The PDK used here is IHP SG13G2 with a modified .lib file: the timing, capacitance and power values were changed, while the .lef, .gds and wire RC files are unchanged. All results below are for the modified .lib, and differ from what the original PDK gives.

[src/rtl/mu0_multicycle_sequencer.sv]
// MU0 multi-cycle instruction sequencer: one-hot mode decode, per-mode
// execute length, extra-cycle hold, stall freeze and done/err handshake.
module mu0_multicycle_sequencer #(
    parameter int NUM_MODES = 3,
    parameter int CYCLE_W   = 4,
    parameter int STATE_W   = 3
) (
    input  logic                           clk,
    input  logic                           rst_n,
    input  logic                           start,
    input  logic [NUM_MODES-1:0]           mode_sel,
    input  logic [NUM_MODES*CYCLE_W-1:0]   mode_len,
    input  logic                           extra,
    input  logic                           stall,
    output logic [STATE_W-1:0]             state,
    output logic [NUM_MODES-1:0]           mode_q,
    output logic [CYCLE_W-1:0]             cnt,
    output logic                           busy,
    output logic                           done,
    output logic                           err
);

    typedef enum logic [STATE_W-1:0] {
        IDLE   = STATE_W'(0),
        DECODE = STATE_W'(1),
        EXEC   = STATE_W'(2),
        FINISH = STATE_W'(3)
    } state_e;

    state_e               state_q;
    state_e               state_d;
    logic [NUM_MODES-1:0] mode_d;
    logic [CYCLE_W-1:0]   cnt_q;
    logic [CYCLE_W-1:0]   cnt_d;
    logic                 busy_q;
    logic                 busy_d;
    logic                 done_q;
    logic                 done_d;
    logic                 err_q;
    logic                 err_d;

    logic                 sel_none;
    logic                 sel_multi;
    logic [CYCLE_W-1:0]   sel_len;
    logic [CYCLE_W-1:0]   sel_load;

    // Classify mode_sel (none / one / several) and pick the selected length
    always_comb begin
        sel_none  = 1'b1;
        sel_multi = 1'b0;
        sel_len   = '0;
        for (int i = 0; i < NUM_MODES; i++) begin
            if (mode_sel[i]) begin
                if (!sel_none) begin
                    sel_multi = 1'b1;
                end
                sel_none = 1'b0;
                sel_len  = sel_len | mode_len[i*CYCLE_W +: CYCLE_W];
            end
        end
    end

    // A zero length runs as a single execute cycle
    assign sel_load = (sel_len == '0) ? '0 : (sel_len - CYCLE_W'(1));

    // Next-state, counter and mode-latch logic
    always_comb begin
        state_d = state_q;
        mode_d  = mode_q;
        cnt_d   = cnt_q;
        err_d   = 1'b0;
        case (state_q)
            IDLE: begin
                if (start) begin
                    state_d = DECODE;
                end
            end
            DECODE: begin
                if (sel_multi) begin
                    state_d = IDLE;
                    mode_d  = '0;
                    err_d   = 1'b1;
                end else if (!sel_none) begin
                    state_d = EXEC;
                    mode_d  = mode_sel;
                    cnt_d   = sel_load;
                end else if (extra) begin
                    state_d = EXEC;
                    mode_d  = '0;
                    cnt_d   = '0;
                end else begin
                    state_d = FINISH;
                    mode_d  = '0;
                end
            end
            EXEC: begin
                if (cnt_q != '0) begin
                    cnt_d = cnt_q - CYCLE_W'(1);
                end else if (!extra) begin
                    state_d = FINISH;
                end
            end
            FINISH: begin
                state_d = IDLE;
                mode_d  = '0;
            end
            default: begin
                state_d = IDLE;
                mode_d  = '0;
                cnt_d   = '0;
            end
        endcase
        done_d = (state_d == FINISH);
        busy_d = (state_d != IDLE);
    end

    // State and registered outputs; reset beats stall, stall freezes all
    always_ff @(posedge clk) begin
        if (!rst_n) begin
            state_q <= IDLE;
            mode_q  <= '0;
            cnt_q   <= '0;
            busy_q  <= 1'b0;
            done_q  <= 1'b0;
            err_q   <= 1'b0;
        end else if (!stall) begin
            state_q <= state_d;
            mode_q  <= mode_d;
            cnt_q   <= cnt_d;
            busy_q  <= busy_d;
            done_q  <= done_d;
            err_q   <= err_d;
        end
    end

    assign state = state_q;
    assign cnt   = cnt_q;
    assign busy  = busy_q;
    assign done  = done_q;
    assign err   = err_q;

endmodule

[config.mk]
export PLATFORM = ihp-sg13g2
export DESIGN_NAME = mu0_multicycle_sequencer
export DESIGN_NICKNAME = d
export VERILOG_FILES = /design/src/rtl/mu0_multicycle_sequencer.sv
export SDC_FILE = /design/constraint.sdc
export NUM_CORES = 1
export LEC_CHECK = 0
export ABC_AREA = 1
export BUFFER_PORTS_ARGS = -buffer_cell sg13g2_buf_4
export CAP_MARGIN = 15
export CORE_AREA = 20 20 83 86
export DETAILED_ROUTE_END_ITERATION = 6
export DIE_AREA = 0 0 103 106
export LIB_FILES = /design/modified/sg13g2_stdcell_typ_1p20V_25C.lib
export PLACE_DENSITY = 0.66
export SYNTH_ARGS = -nofsm -noshare
export SYNTH_HDL_FRONTEND = slang
export SYNTH_SLANG_ARGS = --single-unit
[constraint.sdc]
create_clock -name clk -period 1.1 [get_ports clk]
set_input_delay 0.22 -clock clk [delete_from_list [all_inputs] [get_ports clk]]
set_output_delay 0.22 -clock clk [all_outputs]
set_load 0.05 [all_outputs]
[ihp-sg13g2_excerpts/config.mk]
# Excerpt of ihp-sg13g2/config.mk
# A value set with ?= is a default, which the design's own settings replace.
export DONT_USE_CELLS += \
sg13g2_lgcp_1 \
sg13g2_sighold \
sg13g2_slgcp_1 \
sg13g2_dfrbp_2
export IO_PLACER_V ?= Metal2
export IO_PLACER_H ?= Metal3
export CORE_MARGIN ?= 17.5
export PLACE_DENSITY ?= 0.65
export MIN_ROUTING_LAYER    ?= Metal2
export MAX_ROUTING_LAYER    ?= Metal5
[ihp-sg13g2_excerpts/tech.lef]
# Excerpt of ihp-sg13g2/lef/sg13g2_tech.lef
LAYER Metal2
  TYPE ROUTING ;
  DIRECTION VERTICAL ;
  PITCH 0.48 ;
  WIDTH 0.20 ;
END Metal2
LAYER Metal3
  TYPE ROUTING ;
  DIRECTION HORIZONTAL ;
  PITCH 0.42 ;
  WIDTH 0.20 ;
END Metal3
LAYER Metal4
  TYPE ROUTING ;
  DIRECTION VERTICAL ;
  PITCH 0.48 ;
  WIDTH 0.20 ;
END Metal4
LAYER Metal5
  TYPE ROUTING ;
  DIRECTION HORIZONTAL ;
  PITCH 0.42 ;
  WIDTH 0.20 ;
END Metal5
# Excerpt of ihp-sg13g2/lef/sg13g2_stdcell.lef
SITE CoreSite
  CLASS CORE ;
  SIZE 0.48 BY 3.78 ;
END CoreSite
[ihp-sg13g2_excerpts/setRC.tcl]
# Excerpt of ihp-sg13g2/setRC.tcl
# Resistance in kohm and capacitance in pF, per um of wire. Final timing uses extracted values instead.
set_layer_rc -layer Metal2 -resistance 2.53519E-03 -capacitance 1.69121E-04
set_layer_rc -layer Metal3 -resistance 1.54329E-03 -capacitance 1.82832E-04
set_layer_rc -layer Metal4 -resistance 6.31424E-04 -capacitance 1.66454E-04
set_layer_rc -layer Metal5 -resistance 6.84051E-04 -capacitance 8.57431E-05
set_wire_rc -signal -resistance 2.07259E-03 -capacitance 1.73072E-04
set_wire_rc -clock -resistance 2.48603E-03 -capacitance 1.44812E-04
[ihp-sg13g2_excerpts/modified/cells.lib]
/* Modified .lib (not the original IHP SG13G2 values) */
/* An excerpt, not the whole library; the values are the modified ones that the flow read. Cells:
   for some kinds of gate, the type with the most instances after synthesis of run 1. Some cells of
   the worst setup path after synthesis of run 1 are included. Some of that path's arcs have their
   delay table, with only the index points near the path's slews and loads. Further tables are
   examples, with their first few index points only. Everything else is left out. */
/* /design/modified/sg13g2_stdcell_typ_1p20V_25C.lib (modified) */
library (sg13g2_stdcell_typ_1p20V_25C) {
  delay_model : table_lookup;
  capacitive_load_unit (1,pf);
  leakage_power_unit : "1pW";
  time_unit : "1ns";
  voltage_unit : "1V";
  input_threshold_pct_fall : 50;
  input_threshold_pct_rise : 50;
  nom_voltage : 1.2;
  output_threshold_pct_fall : 50;
  output_threshold_pct_rise : 50;
  slew_lower_threshold_pct_fall : 20;
  slew_lower_threshold_pct_rise : 20;
  slew_upper_threshold_pct_fall : 80;
  slew_upper_threshold_pct_rise : 80;
  power_lut_template (POWER_7x7ds1) {
    variable_1 : input_transition_time;
    variable_2 : total_output_net_capacitance;
  }
  lu_table_template (TIMING_DELAY_7x7ds1) {
    variable_1 : input_net_transition;
    variable_2 : total_output_net_capacitance;
  }
  power_lut_template (passive_POWER_7x1ds1) {
    variable_1 : input_transition_time;
  }
  cell (sg13g2_a21oi_1) {
    area : 9.072;
    cell_leakage_power : 104.174;
    pin (Y) {
      direction : "output";
      function : "!((A1*A2)+B1)";
      timing () {
        related_pin : "A1";
        timing_sense : negative_unate;
        timing_type : combinational;
        cell_rise (TIMING_DELAY_7x7ds1) {
          index_1 ("0.0186, 0.0966");
          index_2 ("0.001, 0.0234, 0.039");
          values ( \
            "0.0544158, 0.207295, 0.311734", \
            "0.0842714, 0.244948, 0.349878" \
          );
        }
      }
    }
    pin (A1) {
      direction : "input";
      capacitance : 0.00274267;
    }
    pin (A2) {
      direction : "input";
      capacitance : 0.00277504;
    }
    pin (B1) {
      direction : "input";
      capacitance : 0.00261924;
    }
  }
  cell (sg13g2_buf_1) {
    area : 7.2576;
    cell_leakage_power : 78.3251;
    pin (X) {
      direction : "output";
      function : "A";
      timing () {
        related_pin : "A";
        timing_sense : positive_unate;
        timing_type : combinational;
        cell_rise (TIMING_DELAY_7x7ds1) {
          index_1 ("0.0186, 0.0966, 0.174");
          index_2 ("0.001, 0.0234, 0.039");
          values ( \
            "0.056162, 0.130306, 0.179547", \
            "0.093761, 0.168628, 0.217949", \
            "0.11728, 0.19298, 0.242208" \
          );
        }
      }
    }
    pin (A) {
      direction : "input";
      capacitance : 0.00237656;
    }
  }
  cell (sg13g2_dfrbpq_1) {
    area : 48.9888;
    cell_leakage_power : 352.256;
    pin (Q) {
      direction : "output";
      function : "IQ";
      timing () {
        related_pin : "CLK";
        timing_sense : non_unate;
        timing_type : rising_edge;
        cell_rise (TIMING_DELAY_7x7ds1) {
          index_1 ("0.0186, 0.0966");
          index_2 ("0.0648, 0.108, 0.18");
          values ( \
            "0.427662, 0.579481, 0.832435", \
            "0.4758, 0.627719, 0.880835" \
          );
        }
      }
    }
    pin (CLK) {
      direction : "input";
      capacitance : 0.00279738;
      internal_power () {
        rise_power (passive_POWER_7x1ds1) {
          index_1 ("0.0186, 0.0966");
          values ( \
            "0.00850604, 0.00820859" \
          );
        }
      }
    }
    pin (D) {
      direction : "input";
      capacitance : 0.00143382;
    }
    pin (RESET_B) {
      direction : "input";
      capacitance : 0.00513753;
    }
    ff (IQ,IQN) {
      clear : "RESET_B'";
      clocked_on : "CLK";
      next_state : "D";
    }
  }
  cell (sg13g2_inv_1) {
    area : 5.4432;
    cell_leakage_power : 51.0326;
    pin (Y) {
      direction : "output";
      function : "!(A)";
    }
    pin (A) {
      direction : "input";
      capacitance : 0.00229396;
    }
  }
  cell (sg13g2_inv_4) {
    area : 10.8864;
    pin (Y) {
      direction : "output";
      function : "!(A)";
      timing () {
        related_pin : "A";
        timing_sense : negative_unate;
        timing_type : combinational;
        cell_fall (TIMING_DELAY_7x7ds1) {
          index_1 ("0.0186, 0.0966, 0.174, 0.3294, 0.6408");
          index_2 ("0.001, 0.0936");
          values ( \
            "0.0219572, 0.0973543", \
            "0.0431734, 0.158864", \
            "0.0539108, 0.204696", \
            "0.067304, 0.273314", \
            "0.085443, 0.37444" \
          );
        }
      }
    }
    pin (A) {
      direction : "input";
      capacitance : 0.00897688;
    }
  }
  cell (sg13g2_nand2_1) {
    area : 7.2576;
    cell_leakage_power : 66.6214;
    pin (Y) {
      direction : "output";
      function : "!(A*B)";
      timing () {
        related_pin : "A";
        timing_sense : negative_unate;
        timing_type : combinational;
        cell_fall (TIMING_DELAY_7x7ds1) {
          index_1 ("0.0186, 0.0966");
          index_2 ("0.001, 0.0234");
          values ( \
            "0.0247224, 0.101796", \
            "0.0434036, 0.135791" \
          );
        }
      }
      internal_power () {
        related_pin : "B";
        rise_power (POWER_7x7ds1) {
          index_1 ("0.0186, 0.0966, 0.174");
          index_2 ("0.001, 0.0234");
          values ( \
            "0.00143861, 0.00154742", \
            "0.00132611, 0.00144703", \
            "0.0014119, 0.00140155" \
          );
        }
      }
    }
    pin (A) {
      direction : "input";
      capacitance : 0.00230874;
    }
    pin (B) {
      direction : "input";
      capacitance : 0.0023825;
    }
  }
  cell (sg13g2_nand2_2) {
    area : 10.8864;
    pin (Y) {
      direction : "output";
      function : "!(A*B)";
      timing () {
        related_pin : "A";
        timing_sense : negative_unate;
        timing_type : combinational;
        cell_rise (TIMING_DELAY_7x7ds1) {
          index_1 ("0.0186, 0.0966");
          index_2 ("0.001, 0.0468, 0.078");
          values ( \
            "0.0167647, 0.0710883, 0.106654", \
            "0.031957, 0.106069, 0.142869" \
          );
        }
        cell_fall (TIMING_DELAY_7x7ds1) {
          index_1 ("0.0186, 0.0966");
          index_2 ("0.001, 0.0468, 0.078");
          values ( \
            "0.0227624, 0.105359, 0.159888", \
            "0.0399046, 0.139306, 0.194497" \
          );
        }
      }
    }
    pin (A) {
      direction : "input";
      capacitance : 0.0044733;
    }
    pin (B) {
      direction : "input";
      capacitance : 0.0045705;
    }
  }
  cell (sg13g2_nor2_1) {
    area : 7.2576;
    cell_leakage_power : 40.6325;
    pin (Y) {
      direction : "output";
      function : "!(A+B)";
      timing () {
        related_pin : "A";
        timing_sense : negative_unate;
        timing_type : combinational;
        cell_fall (TIMING_DELAY_7x7ds1) {
          index_1 ("0.0186, 0.0966");
          index_2 ("0.001, 0.0234, 0.039");
          values ( \
            "0.0216264, 0.0659272, 0.095681", \
            "0.0442356, 0.105992, 0.137965" \
          );
        }
      }
      internal_power () {
        related_pin : "B";
        rise_power (POWER_7x7ds1) {
          index_1 ("0.0186, 0.0966, 0.174");
          index_2 ("0.001, 0.0234");
          values ( \
            "0.00130969, 0.00155465", \
            "0.00126078, 0.00140614", \
            "0.00135113, 0.00139317" \
          );
        }
      }
    }
    pin (A) {
      direction : "input";
      capacitance : 0.00243254;
    }
    pin (B) {
      direction : "input";
      capacitance : 0.00233525;
    }
  }
  cell (sg13g2_nor2_2) {
    area : 10.8864;
    pin (Y) {
      direction : "output";
      function : "!(A+B)";
      timing () {
        related_pin : "A";
        timing_sense : negative_unate;
        timing_type : combinational;
        cell_rise (TIMING_DELAY_7x7ds1) {
          index_1 ("0.0186, 0.0966, 0.174");
          index_2 ("0.001, 0.0234");
          values ( \
            "0.0338794, 0.0913346", \
            "0.0539462, 0.117732", \
            "0.0641477, 0.138228" \
          );
        }
      }
    }
    pin (A) {
      direction : "input";
      capacitance : 0.00464266;
    }
    pin (B) {
      direction : "input";
      capacitance : 0.00448346;
    }
  }
  cell (sg13g2_o21ai_1) {
    area : 9.072;
    cell_leakage_power : 59.5208;
    pin (Y) {
      direction : "output";
      function : "!((A1+A2)*B1)";
      timing () {
        related_pin : "A1";
        timing_sense : negative_unate;
        timing_type : combinational;
        cell_rise (TIMING_DELAY_7x7ds1) {
          index_1 ("0.0186, 0.0966");
          index_2 ("0.001, 0.0234, 0.039");
          values ( \
            "0.0975886, 0.326495, 0.483237", \
            "0.139209, 0.373807, 0.530961" \
          );
        }
      }
    }
    pin (A1) {
      direction : "input";
      capacitance : 0.00279839;
    }
    pin (A2) {
      direction : "input";
      capacitance : 0.0027727;
    }
    pin (B1) {
      direction : "input";
      capacitance : 0.00266399;
    }
  }
  cell (sg13g2_tiehi) {
    area : 7.2576;
    cell_leakage_power : 47.0335;
    pin (L_HI) {
      direction : "output";
      function : "1";
    }
  }
  cell (sg13g2_xnor2_1) {
    area : 14.5152;
    cell_leakage_power : 177.238;
    pin (Y) {
      direction : "output";
      function : "!(A^B)";
      timing () {
        related_pin : "A";
        timing_sense : non_unate;
        timing_type : combinational;
        cell_rise (TIMING_DELAY_7x7ds1) {
          index_1 ("0.0186, 0.0966");
          index_2 ("0.001, 0.0234");
          values ( \
            "0.0549401, 0.188279", \
            "0.0827572, 0.220769" \
          );
        }
      }
    }
    pin (A) {
      direction : "input";
      capacitance : 0.0059591;
    }
    pin (B) {
      direction : "input";
      capacitance : 0.00539361;
    }
  }
}
(results with the modified .lib)
Cells and area after synthesis of run 1, for the excerpt's cell types
Cells by type: nand2_1 (number 45, area 326.6 µm²); nor2_1 (number 16, area 116.1 µm²); dfrbpq_1 (number 12, area 587.9 µm²); inv_1 (number 12, area 65.3 µm²); nor2_2 (number 7, area 76.2 µm²); o21ai_1 (number 6, area 54.4 µm²); nand2_2 (number 4, area 43.5 µm²); a21oi_1 (number 4, area 36.3 µm²); inv_4 (number 2, area 21.8 µm²); xnor2_1 (number 1, area 14.5 µm²); buf_1 (number 1, area 7.3 µm²); tiehi (number 1, area 7.3 µm²); types not in the excerpt (10) (number 28, area 263.1 µm²); all cells (number 139, area 1620.3 µm²).

Cell delays on the worst setup path before layout of run 1
Ideal clock, no wire load.

Kind: reg2reg. Clock arrival at the launching flip-flop: 0.0000 ns.

Arc by arc: dfrbpq_1 (arc CLK to Q, transitions rise to rise, input transition 0.0000 ns, fanout 4, output load 0.0664 pF, cell delay 0.4217 ns, arrival at the output 0.4217 ns); inv_4 (arc A to Y, transitions rise to fall, input transition 0.3497 ns, fanout 4, output load 0.0134 pF, cell delay 0.0967 ns, arrival at the output 0.5185 ns); nand2_2 (arc A to Y, transitions fall to rise, input transition 0.0796 ns, fanout 6, output load 0.0145 pF, cell delay 0.0492 ns, arrival at the output 0.5677 ns); nor2_1 (arc A to Y, transitions rise to fall, input transition 0.0675 ns, fanout 3, output load 0.0063 pF, cell delay 0.0490 ns, arrival at the output 0.6166 ns); nand2_1 (arc A to Y, transitions fall to rise, input transition 0.0340 ns, fanout 1, output load 0.0023 pF, cell delay 0.0254 ns, arrival at the output 0.6420 ns); nand2_1 (arc A to Y, transitions rise to fall, input transition 0.0318 ns, fanout 2, output load 0.0071 pF, cell delay 0.0496 ns, arrival at the output 0.6916 ns); nor2_2 (arc A to Y, transitions fall to rise, input transition 0.0448 ns, fanout 4, output load 0.0157 pF, cell delay 0.0796 ns, arrival at the output 0.7712 ns); inv_4 (arc A to Y, transitions rise to fall, input transition 0.0773 ns, fanout 3, output load 0.0111 pF, cell delay 0.0494 ns, arrival at the output 0.8206 ns); nand2_1 (arc A to Y, transitions fall to rise, input transition 0.0331 ns, fanout 1, output load 0.0046 pF, cell delay 0.0307 ns, arrival at the output 0.8513 ns); nand2_2 (arc A to Y, transitions rise to fall, input transition 0.0370 ns, fanout 1, output load 0.0047 pF, cell delay 0.0338 ns, arrival at the output 0.8851 ns); nor2_2 (arc A to Y, transitions fall to rise, input transition 0.0247 ns, fanout 1, output load 0.0014 pF, cell delay 0.0366 ns, arrival at the output 0.9216 ns).

Data arrival time: 0.9216 ns. Required time: 0.9523 ns. Setup slack: 0.0307 ns.

(results with the modified .lib)
==> results.md, run 1 <==
* Worst Hold End: cnt[0]
* Sequential element share of the synthesized area at 36.3%
* Simple-gate share of the synthesized area at 49.6%
* P_sw at 0.213 mW
* Site Rows at 16
* Family with the most delay on the worst path: simple AND/OR/NAND/NOR gates
* Worst slew pin tran at 0.183 ns
* Metal3 routed wirelength at between 1 and 1.5 mm
* Minimum clock period at 1.02 ns
* Largest family of logic cells by synthesized area: simple AND/OR/NAND/NOR gates
* Min-delay src: rst_n
* Vias/cell at 4.96
* Total GRT Usage at ~4.7%
* Clk buf depth at 2
* Die X at 103 um
* Most frequent cells in the layout: nand2_1, buf_4, nor2_1
* Reg2Reg Launch Point: state[1]
* Layout cell share with drive strength beyond 1 at roughly 28%
* Setup Crit Path Kind: register to register
* Logic pwr share at 22.2%
* R2R Path End: cnt[3]
* Final Skew at 0.00998 ns
* Commonest non-fill, non-tap cell in the layout: nand2_1
* Worst hold path depth at 3
* Cells along the critical path: inv_2 > nand2_2 > nand2_1 > nand3_1 > nor2_2 > inv_4 > nor2_2 > nor2_1 > nor2_2
* Critical path buffers and inverters at 2
* Via count at about 910
* Post-synthesis cell area at 1620 sq um
* Final setup violation count at 0
* Num CTS Buffers at 3
* Syn avg cell area at 11.7 sq um
* Initial DRC Count at 24
* First-pass detailed-route iteration total at 4
* Grt ovf at 0
* Overall Power at roughly 0.79 mW
* Multiplexer share of the synthesized area at 0%
* H-tree levels at 1
* Mapped Cells at 139
* Sw Share at between 20% and 30%
* Fin. max-slew vios at 0
* PwrDens at 363 nW/um^2
* Tap cells at 0
* Slowest stage delay, CP at 0.31 ns
* WL Metal4 at 100 um
* Setup TNS at 0 ns
* Global-route wire length before repair at 5.58 mm
* Worst min-delay path category: primary input to register
* Initial Util at a little over two fifths
* # clock sinks at 12
* Die area at 10900 sq um
* Clk Latency, worst-skew pair at around 0.2 ns
* Initial antenna violation count at 0
* Seq pwr share at 60.1%
* R2r setup slk at 0.08 ns
* Pins over their fanout limit at 0
* Residual DRC at 0
* Reg clk slew, reported paths at 0.09 ns
* CTS tree: done
* Max cap viols at 0
* DP HPWL at 2.97 mm
* Power share of the clock group at between 15 and 20%
* CP Data Required Time at 1.16 ns
* Final worst-path cycle share at 93.1%
* Max Freq at 0.977 GHz
* Core Footprint at between 3000 and 4000 sq um
* Xor/xnor share of the synthesized area at 0.896%
* Crit Path Max Fanout at 4
* Antenna diode instance count at 0
* Largest net degree at the start of global routing at 9
* Outcome: complete, no violations
* FF-to-FF path depth at 9
* Leak Pwr at around 87 nW
* Fin Hold WS at 0.188 ns
* Area growth from synthesis to layout at 34.5%
* Critical path launch point type: register
* Yosys warning count at 1
* Metal2 wire length at 1.95 mm
* # port buffers at 31
* Wire per inst at 18.7 um
* CP Capture Type: register
* Detail Route Antenna Nets at 0
* #FFs+latches synth at 12
* Compound-Gate Fraction of Synth Area at 5.60%
* Routability Congestion at 0.481
* Final WL at 3.44 mm
* Fin. Hold Viols at 0
* Die height at 106 um
* RSZ-0062 raised after global routing: false
* Fin nets at just over 200
* Most used cell, CP: nor2_2
* Post-CTS Setup Repair Bufs at 0
* VDD IR max at 0.00416 V
* Max-slew headroom at the worst pin at 92.7%
* Cell-internal power at 0.579 mW
* I/O Pins at 33
* CP arrival at roughly 1.1 ns
* Number of global-route vias before repair at slightly above 900
* CTS Root Cell: buf_2
* Crit-path slowest cell: dfrbpq_1
* Synth cell types at 22
==> through the flow <==
step / setup WS [ns] / instance area (sq um) / std cells / util (%)
floorplan: 0.0307 / 1700 / 150 / -
global placement: 0.103 / 2150 / 181 / 57.0
detailed placement: 0.0907 / 2150 / 181 / 57.0
CTS: 0.0478 / 2180 / 184 / 57.7
global route: 0.00847 / 2180 / 184 / 57.7
finish: 0.0761 / 2180 / 184 / 57.7
==> Yosys cell counts <==
library cell  number  area share, %
a21oi_1            4            2.2
buf_1              1           0.45
dfrbpq_1          12             36
inv_1             12            4.0
inv_2              2           0.90
inv_4              2            1.3
nand2_1           45             20
nand2_2            4            2.7
nand2b_1           3            1.7
nand2b_2           1           0.90
nand3_1            6            3.4
nand3b_1           1           0.78
nand4_1            1           0.67
nor2_1            16            7.2
nor2_2             7            4.7
nor2b_1            7            3.9
nor2b_2            1           0.78
nor3_1             5            2.8
o21ai_1            6            3.4
tiehi              1           0.45
tielo              1           0.45
xnor2_1            1           0.90
==> metal layers <==
metal | track usage (%) | up-vias | part of all wire (%)
Metal4 | 0 | 0 | 2.9
Metal3 | 6.42 | 16 | 40
Metal2 | 13.3 | 384 | 57
Metal5 | 0 | - | 0
Metal1 | - | 513 | -
==> layout make-up <==
| cell class | count | area (sq um) |
|---|---|---|
| fill | 218 | 1590 |
| multi-input combinational | 108 | 909 |
| sequential | 12 | 590 |
| timing repair buffer | 32 | 457 |
| inverter | 16 | 102 |
| tie | 13 | 94.3 |
| clock buffer | 3 | 27.2 |
==> power groups by stage <==
| stage | logic (mW) | registers [mW] | clock network (mW) |
|---|---|---|---|
| final | 0.176 | 0.476 | 0.140 |
| after floorplan | 0.0724 | 0.515 | 0 |
| after detailed placement | 0.176 | 0.487 | 0 |
| after global routing | 0.195 | 0.476 | 0.167 |
| after CTS | 0.177 | 0.475 | 0.149 |
| after global placement | 0.173 | 0.487 | 0 |
==> timing repair <==
action / CTS / global route
hold endpoints to repair: 0 / 0
hold buffers: 0 / 0
setup endpoints to repair: 0 / 2
gates resized for setup: 0 / 1
==> kinds of logic (layout without fill, tap and decap cells) <==
| logic type | Yosys count | count (layout) |
|---|---|---|
| simple gates | 97 | 97 |
| buf+inv | 17 | 51 |
| flops | 12 | 12 |
| compound gates | 10 | 10 |
| other cells | 2 | 13 |
| xor+xnor | 1 | 1 |
==> worst register-to-register path: stages, from the launching register on <==
cell	delay [ns]
dfrbpq_1	0.31
inv_2	0.08
nand2_2	0.06
nand2_1	0.03
nand3_1	0.11
nor2_2	0.11
inv_4	0.06
nor2_2	0.05
nor2_1	0.04
nor2_2	0.03
==> flip-flops by register name, indices dropped and copies added, names as in the netlist <==
signal / flops
err: 1
busy: 1
done: 1
cnt: 4
state: 2
mode_q: 3
==> worst max-delay path by stage <==
stage / start / cells after the start / endpoint
after floorplan: state[0] / 10 / cnt[0]
after CTS: state[0] / 9 / cnt[3]
after global routing: state[1] / 9 / cnt[3]
after detailed placement: state[0] / 9 / cnt[3]
after global placement: state[0] / 9 / cnt[3]
final: state[1] / 9 / cnt[3]
(Power assumes the default switching activity.)
==> run 2: changes to the inputs <==
--- a/config.mk
+++ b/config.mk
@@ -13,6 +13,7 @@
 export DIE_AREA = 0 0 103 106
 export LIB_FILES = /design/modified/sg13g2_stdcell_typ_1p20V_25C.lib
 export PLACE_DENSITY = 0.66
+export REMOVE_ABC_BUFFERS = 1
 export SYNTH_ARGS = -nofsm -noshare
 export SYNTH_HDL_FRONTEND = slang
 export SYNTH_SLANG_ARGS = --single-unit
(results with the modified .lib)
==> results.md, run 2 (synthesis gave the netlist of run 1 again) <==
* P_sw at 0.216 mW (was 0.213 mW)
* Largest register FFs at 4 (unchanged)
* Fin. Hold Viols at 0 (unchanged)
* Final setup violation count at 0 (unchanged)
* Layout cell share with drive strength beyond 1 at 29.3% (was 28.3%)
* Cell-internal power at 0.579 mW (about the same)
* Fillcell total at 221 (was 218)
* CP Data Required Time at 1.15 ns (was 1.16 ns)
* Logic pwr share at 22.0% (was 22.2%)
* Die height at 106 um (unchanged)
* Site Rows at 16 (unchanged)
* CP Capture Type: register (unchanged)
* Worst min-delay path category: primary input to register (unchanged)
* RSZ-0062 raised after global routing: false (unchanged)
* Final worst slack at 0.0908 ns (was 0.0761 ns)
* Critical path buffers and inverters at 2 (unchanged)
* Crit Path Max Fanout at 6 (was 4)
* Detail Route Antenna Nets at 0 (unchanged)
* Leak Pwr at 87.0 nW (was 87.2 nW)
* H-tree levels at 1 (unchanged)
* Core Footprint at 3770 sq um (unchanged)
* I/O Pins at 33 (unchanged)
* Cells along the critical path: inv_4 > nand2_2 > nand2_1 > nand3_1 > nor2_2 > inv_4 > nor2_2 > nor2_1 > nor2_2 (was inv_2 > nand2_2 > nand2_1 > nand3_1 > nor2_2 > inv_4 > nor2_2 > nor2_1 > nor2_2)
* Wire per inst at 18.9 um (was 18.7 um)
* Num CTS Buffers at 3 (unchanged)
* Residual DRC at 0 (unchanged)
* First-pass detailed-route iteration total at 4 (unchanged)
* Overall Power at 0.795 mW (was 0.792 mW)
* Minimum clock period at 1.01 ns (was 1.02 ns)
* Initial antenna violation count at 0 (unchanged)
* Max-slew headroom at the worst pin at 92.9% (was 92.7%)
* Routability Congestion at 0.481 (about the same)
* Final Skew at 0.0190 ns (was 0.00998 ns)
* PwrDens at 364 nW/um^2 (was 363 nW/um^2)
* Clk Latency, worst-skew pair at 0.21 ns (was 0.20 ns)
* Initial DRC Count at 45 (was 24)
* Worst slew pin tran at 0.177 ns (was 0.183 ns)
* Most used cell, CP: nor2_2 (unchanged)
* Reg2Reg Launch Point: state[0] (was state[1])
* Antenna diode instance count at 0 (unchanged)
* Tap cells at 0 (unchanged)
* Critical path launch point type: register (unchanged)
* DP HPWL at 3.00 mm (was 2.97 mm)
* Clk buf depth at 2 (unchanged)
* Number of global-route vias before repair at 919 (was 918)
* Initial Util at 42.9% (unchanged)
* Commonest non-fill, non-tap cell in the layout: nand2_1 (unchanged)
* Slowest stage delay, CP at 0.30 ns (was 0.31 ns)
* Sw Share at 27.1% (was 26.9%)
* Setup Crit Path Kind: register to register (unchanged)
* Pins over their fanout limit at 0 (unchanged)
* Family with the most delay on the worst path: simple AND/OR/NAND/NOR gates (unchanged)
* Global-route wire length before repair at 5.64 mm (was 5.58 mm)
* Power share of the clock group at 18.1% (was 17.7%)
* Grt ovf at 0 (unchanged)
* Min-delay src: rst_n (unchanged)
* Die X at 103 um (unchanged)
* Fin. max-slew vios at 0 (unchanged)
* Most frequent cells in the layout: nand2_1, buf_4, nor2_1 (unchanged)
* Outcome: complete, no violations (unchanged)
* VDD IR max at 0.0153 V (was 0.00416 V)
* Cell count after placement at 181 (unchanged)
* Fin nets at 206 (unchanged)
* Total GRT Usage at 4.69% (was 4.67%)
* CP arrival at 1.06 ns (was 1.08 ns)
* Crit-path slowest cell: dfrbpq_2 (was dfrbpq_1)
* Die area at 10900 sq um (unchanged)
* Area growth from synthesis to layout at 34.7% (was 34.5%)
* Vias/cell at 4.95 (was 4.96)
* Via count at 910 (was 913)
* Max Freq at 0.991 GHz (was 0.977 GHz)
* Max cap viols at 0 (unchanged)
* Layout Cells excl Fill at 184 (unchanged)
* CTS tree: done (unchanged)
* # port buffers at 31 (unchanged)
* Post-CTS Hold Fix Bufs at 0 (unchanged)
* Final worst-path cycle share at 91.7% (was 93.1%)
* Worst Setup SP: state[0] (was state[1])
* Place WS at 0.0871 ns (was 0.0907 ns)
* Largest net degree at the start of global routing at 9 (unchanged)
* CTS Root Cell: buf_2 (unchanged)
* Final WL at 3.48 mm (was 3.44 mm)
* # clock sinks at 12 (unchanged)
* Reg clk slew, reported paths at 0.10 ns (was 0.09 ns)
* Seq pwr share at 60.0% (was 60.1%)
* Setup TNS at 0 ns (unchanged)
run 2: through the flow:
step	utilization [%]	instance area (sq um)	hold WS (ns)
2_1_floorplan	-	1690	0.305
3_3_place_gp	57.0	2150	0.377
3_5_place_dp	57.0	2150	0.383
4_1_cts	57.7	2180	0.180
5_1_grt	57.8	2180	0.166
6_report	57.8	2180	0.179
run 2: per-layer routing:
metal	GRT usage, %	routed length, um	vias up
Metal2	13.1	2090	386
Metal3	6.65	1350	12
Metal1	-	-	512
Metal5	0	0	-
Metal4	0	42	0
run 2: worst register-to-register path, stage by stage, from the launching register on:
cell      delay (ns)
dfrbpq_2        0.30
inv_4           0.05
nand2_2         0.07
nand2_1         0.04
nand3_1         0.10
nor2_2          0.10
inv_4           0.06
nor2_2          0.05
nor2_1          0.04
nor2_2          0.03
run 2: final cells by class:
| type | instances | area [sq um] | share of cell area, % |
|---|---|---|---|
| Sequential cell | 12 | 593 | 27.2 |
| Tie cell | 13 | 94.3 | 4.32 |
| Multi-Input combinational cell | 108 | 909 | 41.6 |
| Inverter | 16 | 102 | 4.66 |
| Timing Repair Buffer | 32 | 457 | 20.9 |
| Clock buffer | 3 | 27.2 | 1.25 |
run 2: path summary, 6_finish.rpt:
path	end	slack [ns]	cells past startpoint
setup reg to reg	cnt[3]	0.09	9
hold / removal	cnt[0]	0.18	3
setup / recovery	cnt[3]	0.09	9
hold reg to reg	done	0.40	4
run 2: power groups by stage:
stage | sequential [mW] | clock [mW] | combinational, mW
floorplan | 0.515 | 0 | 0.0718
global placement | 0.487 | 0 | 0.173
detailed placement | 0.487 | 0 | 0.175
CTS | 0.475 | 0.150 | 0.176
global route | 0.477 | 0.166 | 0.197
finish | 0.477 | 0.144 | 0.175
run 2: timing repair:
| item | CTS | global route |
|---|---|---|
| resized for setup | 0 | 3 |
| setup buffers | 0 | 0 |
| endpoints found under the setup margin | 0 | 4 |
==> run 3: changes to the inputs <==
--- a/config.mk
+++ b/config.mk
@@ -5,14 +5,13 @@
 export SDC_FILE = /design/constraint.sdc
 export NUM_CORES = 1
 export LEC_CHECK = 0
-export ABC_AREA = 1
 export BUFFER_PORTS_ARGS = -buffer_cell sg13g2_buf_4
 export CAP_MARGIN = 15
 export CORE_AREA = 20 20 83 86
 export DETAILED_ROUTE_END_ITERATION = 6
 export DIE_AREA = 0 0 103 106
 export LIB_FILES = /design/modified/sg13g2_stdcell_typ_1p20V_25C.lib
-export PLACE_DENSITY = 0.66
+export PLACE_DENSITY = 0.61
 export REMOVE_ABC_BUFFERS = 1
 export SYNTH_ARGS = -nofsm -noshare
 export SYNTH_HDL_FRONTEND = slang
(results with the modified .lib)
==> results.md, run 3 <==
* Outcome: complete, no violations (unchanged)
* Metal2 GRT Util at 12.2% (was 13.1%)
* Die height at 106 um (unchanged)
* Largest register FFs at 4 (unchanged)
* Initial antenna violation count at 0 (unchanged)
* Via count at 948 (was 910)
* Worst min-delay path category: primary input to register (unchanged)
* Most frequent cells in the layout: buf_4, buf_1, nand2_1, o21ai_1, tiehi (was nand2_1, buf_4, nor2_1)
* Initial Util at 37.8% (was 42.9%)
* Number of global-route vias before repair at 981 (was 919)
* Largest cells by area after synthesis: dfrbpq_1, o21ai_1, a21oi_1, nand2_1, a22oi_1 (was dfrbpq_1, nand2_1, nor2_1, nor2_2, inv_1)
* Cell-internal power at 0.573 mW (was 0.579 mW)
* Commonest non-fill, non-tap cell in the layout: buf_4 (was nand2_1)
* RSZ-0062 raised after global routing: true (was false)
* PwrDens at 350 nW/um^2 (was 364 nW/um^2)
* Post-CTS Hold Fix Bufs at 0 (unchanged)
* DP HPWL at 3.15 mm (was 3.00 mm)
* First-pass detailed-route iteration total at 4 (unchanged)
* P_sw at 0.182 mW (was 0.216 mW)
* Top_reg_cell synth: dfrbpq_1 (unchanged)
* Max-slew headroom at the worst pin at 91.1% (was 92.9%)
* Detail Route Antenna Nets at 0 (unchanged)
* Post-layout instance area at 2160 sq um (was 2180 sq um)
* Reg clk slew, reported paths at 0.08 ns (was 0.10 ns)
* Site Rows at 16 (unchanged)
* Worst hold path depth at 2 (was 3)
* I/O Pins at 33 (unchanged)
* Critical path launch point type: register (unchanged)
* # port buffers at 31 (unchanged)
* Area leader, netlist: dfrbpq_1 (unchanged)
* Most common library cells after synthesis: dfrbpq_1, nand2_1, o21ai_1 (was nand2_1, nor2_1, dfrbpq_1, inv_1)
* Worst Hold End: state[0] (was cnt[0])
* Final setup violation count at 0 (unchanged)
* Cell count after placement at 165 (was 181)
* FF-to-FF path depth at 5 (was 9)
* VDD IR max at 0.00226 V (was 0.0153 V)
* Num CTS Buffers at 3 (unchanged)
* Crit Path Max Fanout at 5 (was 6)
* Die X at 103 um (unchanged)
* #FFs+latches synth at 12 (unchanged)
* Fin. Hold Viols at 0 (unchanged)
* Max cap viols at 0 (unchanged)
* Pins over their fanout limit at 0 (unchanged)
* Syn avg cell area at 13.8 sq um (was 11.7 sq um)
* Mapped Cells at 103 (was 139)
* Fin. max-slew vios at 0 (unchanged)
* Tap cells at 0 (unchanged)
* Final Skew at 0.00378 ns (was 0.0190 ns)
* Yosys warning count at 1 (unchanged)
* Synth cell types at 26 (was 22)
* Power share of the clock group at 16.8% (was 18.1%)
* Setup TNS at 0 ns (unchanged)
* Antenna diode instance count at 0 (unchanged)
* Largest net degree at the start of global routing at 9 (unchanged)
* CP Data Required Time at 1.13 ns (was 1.15 ns)
* Fin Hold WS at 0.219 ns (was 0.179 ns)
* Overall Power at 0.755 mW (was 0.795 mW)
* Area growth from synthesis to layout at 51.3% (was 34.7%)
* Core Util, Final at 57.2% (was 57.8%)
* R2r setup slk at 0.006 ns (was 0.09 ns)
* Post-synthesis cell area at 1430 sq um (was 1620 sq um)
* Clk Latency, worst-skew pair at 0.19 ns (was 0.21 ns)
* Metal4 usage at 0% (unchanged)
* Minimum clock period at 1.09 ns (was 1.01 ns)
* Multiplexer share of the synthesized area at 1.27% (was 0%)
* Reg2Reg Launch Point: state[1] (was state[0])
* Core Footprint at 3770 sq um (unchanged)
* Logic pwr share at 21.3% (was 22.0%)
* Grt ovf at 0 (unchanged)
* Total GRT Usage at 4.85% (was 4.69%)
* Metal3 Use GR at 7.83% (was 6.65%)
* Vias/cell at 5.61 (was 4.95)
* Simple-gate share of the synthesized area at 32.2% (was 49.6%)
* Global-route wire length before repair at 5.77 mm (was 5.64 mm)
* Global route hottest layer: Metal2 (unchanged)
* Largest family of logic cells by synthesized area: simple AND/OR/NAND/NOR gates (unchanged)
* Residual DRC at 0 (unchanged)
* Worst slew pin tran at 0.224 ns (was 0.177 ns)
* Wire per inst at 21.4 um (was 18.9 um)
* Setup Crit Path Kind: register to register (unchanged)
* Die area at 10900 sq um (unchanged)
* Seq pwr share at 61.9% (was 60.0%)
* CTS tree: done (unchanged)
* Final worst-path cycle share at 99.5% (was 91.7%)
* # clock sinks at 12 (unchanged)
* R2R Path End: cnt[1] (was cnt[3])
* CP Capture Type: register (unchanged)
* CTS Root Cell: buf_2 (unchanged)
* Sw Share at 24.0% (was 27.1%)
* Layout cell share with drive strength beyond 1 at 26.6% (was 29.3%)
* Final WL at 3.62 mm (was 3.48 mm)
* Clk buf depth at 2 (unchanged)
* Final worst slack at 0.00578 ns (was 0.0908 ns)
* Synth top area share at 41.2% (was 36.3%)
* Place WS at -0.101 ns (was 0.0871 ns)
* Max Freq at 0.914 GHz (was 0.991 GHz)
* Cell Area, Placed at 2100 sq um (was 2150 sq um)
* Sequential element share of the synthesized area at 41.2% (was 36.3%)
* CP arrival at 1.13 ns (was 1.06 ns)
* Initial DRC Count at 34 (was 45)
* Layout Cells excl Fill at 169 (was 184)
* Compound-Gate Fraction of Synth Area at 21.4% (was 5.60%)
* H-tree levels at 1 (unchanged)
* Routability Congestion at 0.584 (was 0.481)
* Xor/xnor share of the synthesized area at 0% (was 0.896%)
* Min-delay src: rst_n (unchanged)
* Leak Pwr at 89.2 nW (was 87.0 nW)
* Fin nets at 191 (was 206)
-- run 3: cell types whose count changed in the layout (fill, tap and decap cells not counted), sizes merged, moves of 3 or more --
cell | previous run | this run
a21oi | 4 | 10
a22oi | 0 | 7
and2 | 0 | 3
and3 | 0 | 4
buf | 35 | 56
inv | 16 | 6
nand2 | 49 | 13
nor2 | 23 | 6
nor2b | 8 | 4
nor4 | 0 | 4
o21ai | 6 | 12
-- run 3: power groups by stage --
stage          registers (mW)  clock network (mW)  logic (mW)
3_5_place_dp            0.476                   0       0.158
3_3_place_gp            0.476                   0       0.157
4_1_cts                 0.466               0.137       0.159
5_1_grt                 0.466               0.149       0.178
6_report                0.467               0.127       0.161
2_1_floorplan           0.497                   0      0.0556
-- run 3: final cells by class --
type	count	area [sq um]
Tie cell	13	94.3
Clock buffer	3	27.2
Sequential cell	12	591
Timing Repair Buffer	53	613
Fill cell	215	1620
Multi-Input combinational cell	82	797
Inverter	6	34.5
-- run 3: logic make-up after synthesis --
group	Yosys count
and+or+nand+nor	50
AOI/OAI and AO/OA	31
DFF	12
buffers and inverters	7
other	2
muxes	1
-- run 3: critical path, stage by stage (launching register included) --
cell	delay [ns]
dfrbpq_2	0.27
nand2b_1	0.08
o21ai_1	0.16
nand3_1	0.14
o21ai_1	0.18
o21ai_1	0.10
-- run 3: how the worst max path moves through the flow --
stage / depth (start not counted) / startpoint / slack, ns / endpoint
global route: 5 / state[1] / -0.1 / cnt[1]
detailed placement: 6 / mode_sel[2] / -0.10 / cnt[1]
finish: 5 / state[1] / 0.006 / cnt[1]
global placement: 6 / mode_sel[1] / -0.08 / cnt[0]
CTS: 5 / state[0] / 0.007 / mode_q[1]
floorplan: 5 / state[0] / -0.21 / cnt[0]
-- run 3: metal layers --
| layer | routed length (um) | part of all wire (%) | vias up |
|---|---|---|---|
| Metal1 | - | - | 503 |
| Metal2 | 1830 | 50 | 427 |
| Metal3 | 1740 | 48 | 18 |
| Metal4 | 57 | 1.6 | 0 |
| Metal5 | 0 | 0 | - |
-- run 3: what timing repair did --
| action | CTS | global route |
|---|---|---|
| resized for setup | 3 | 2 |
| pin swaps | 3 | 5 |
| setup buffers | 0 | 1 |
| endpoints found under the setup margin | 5 | 9 |
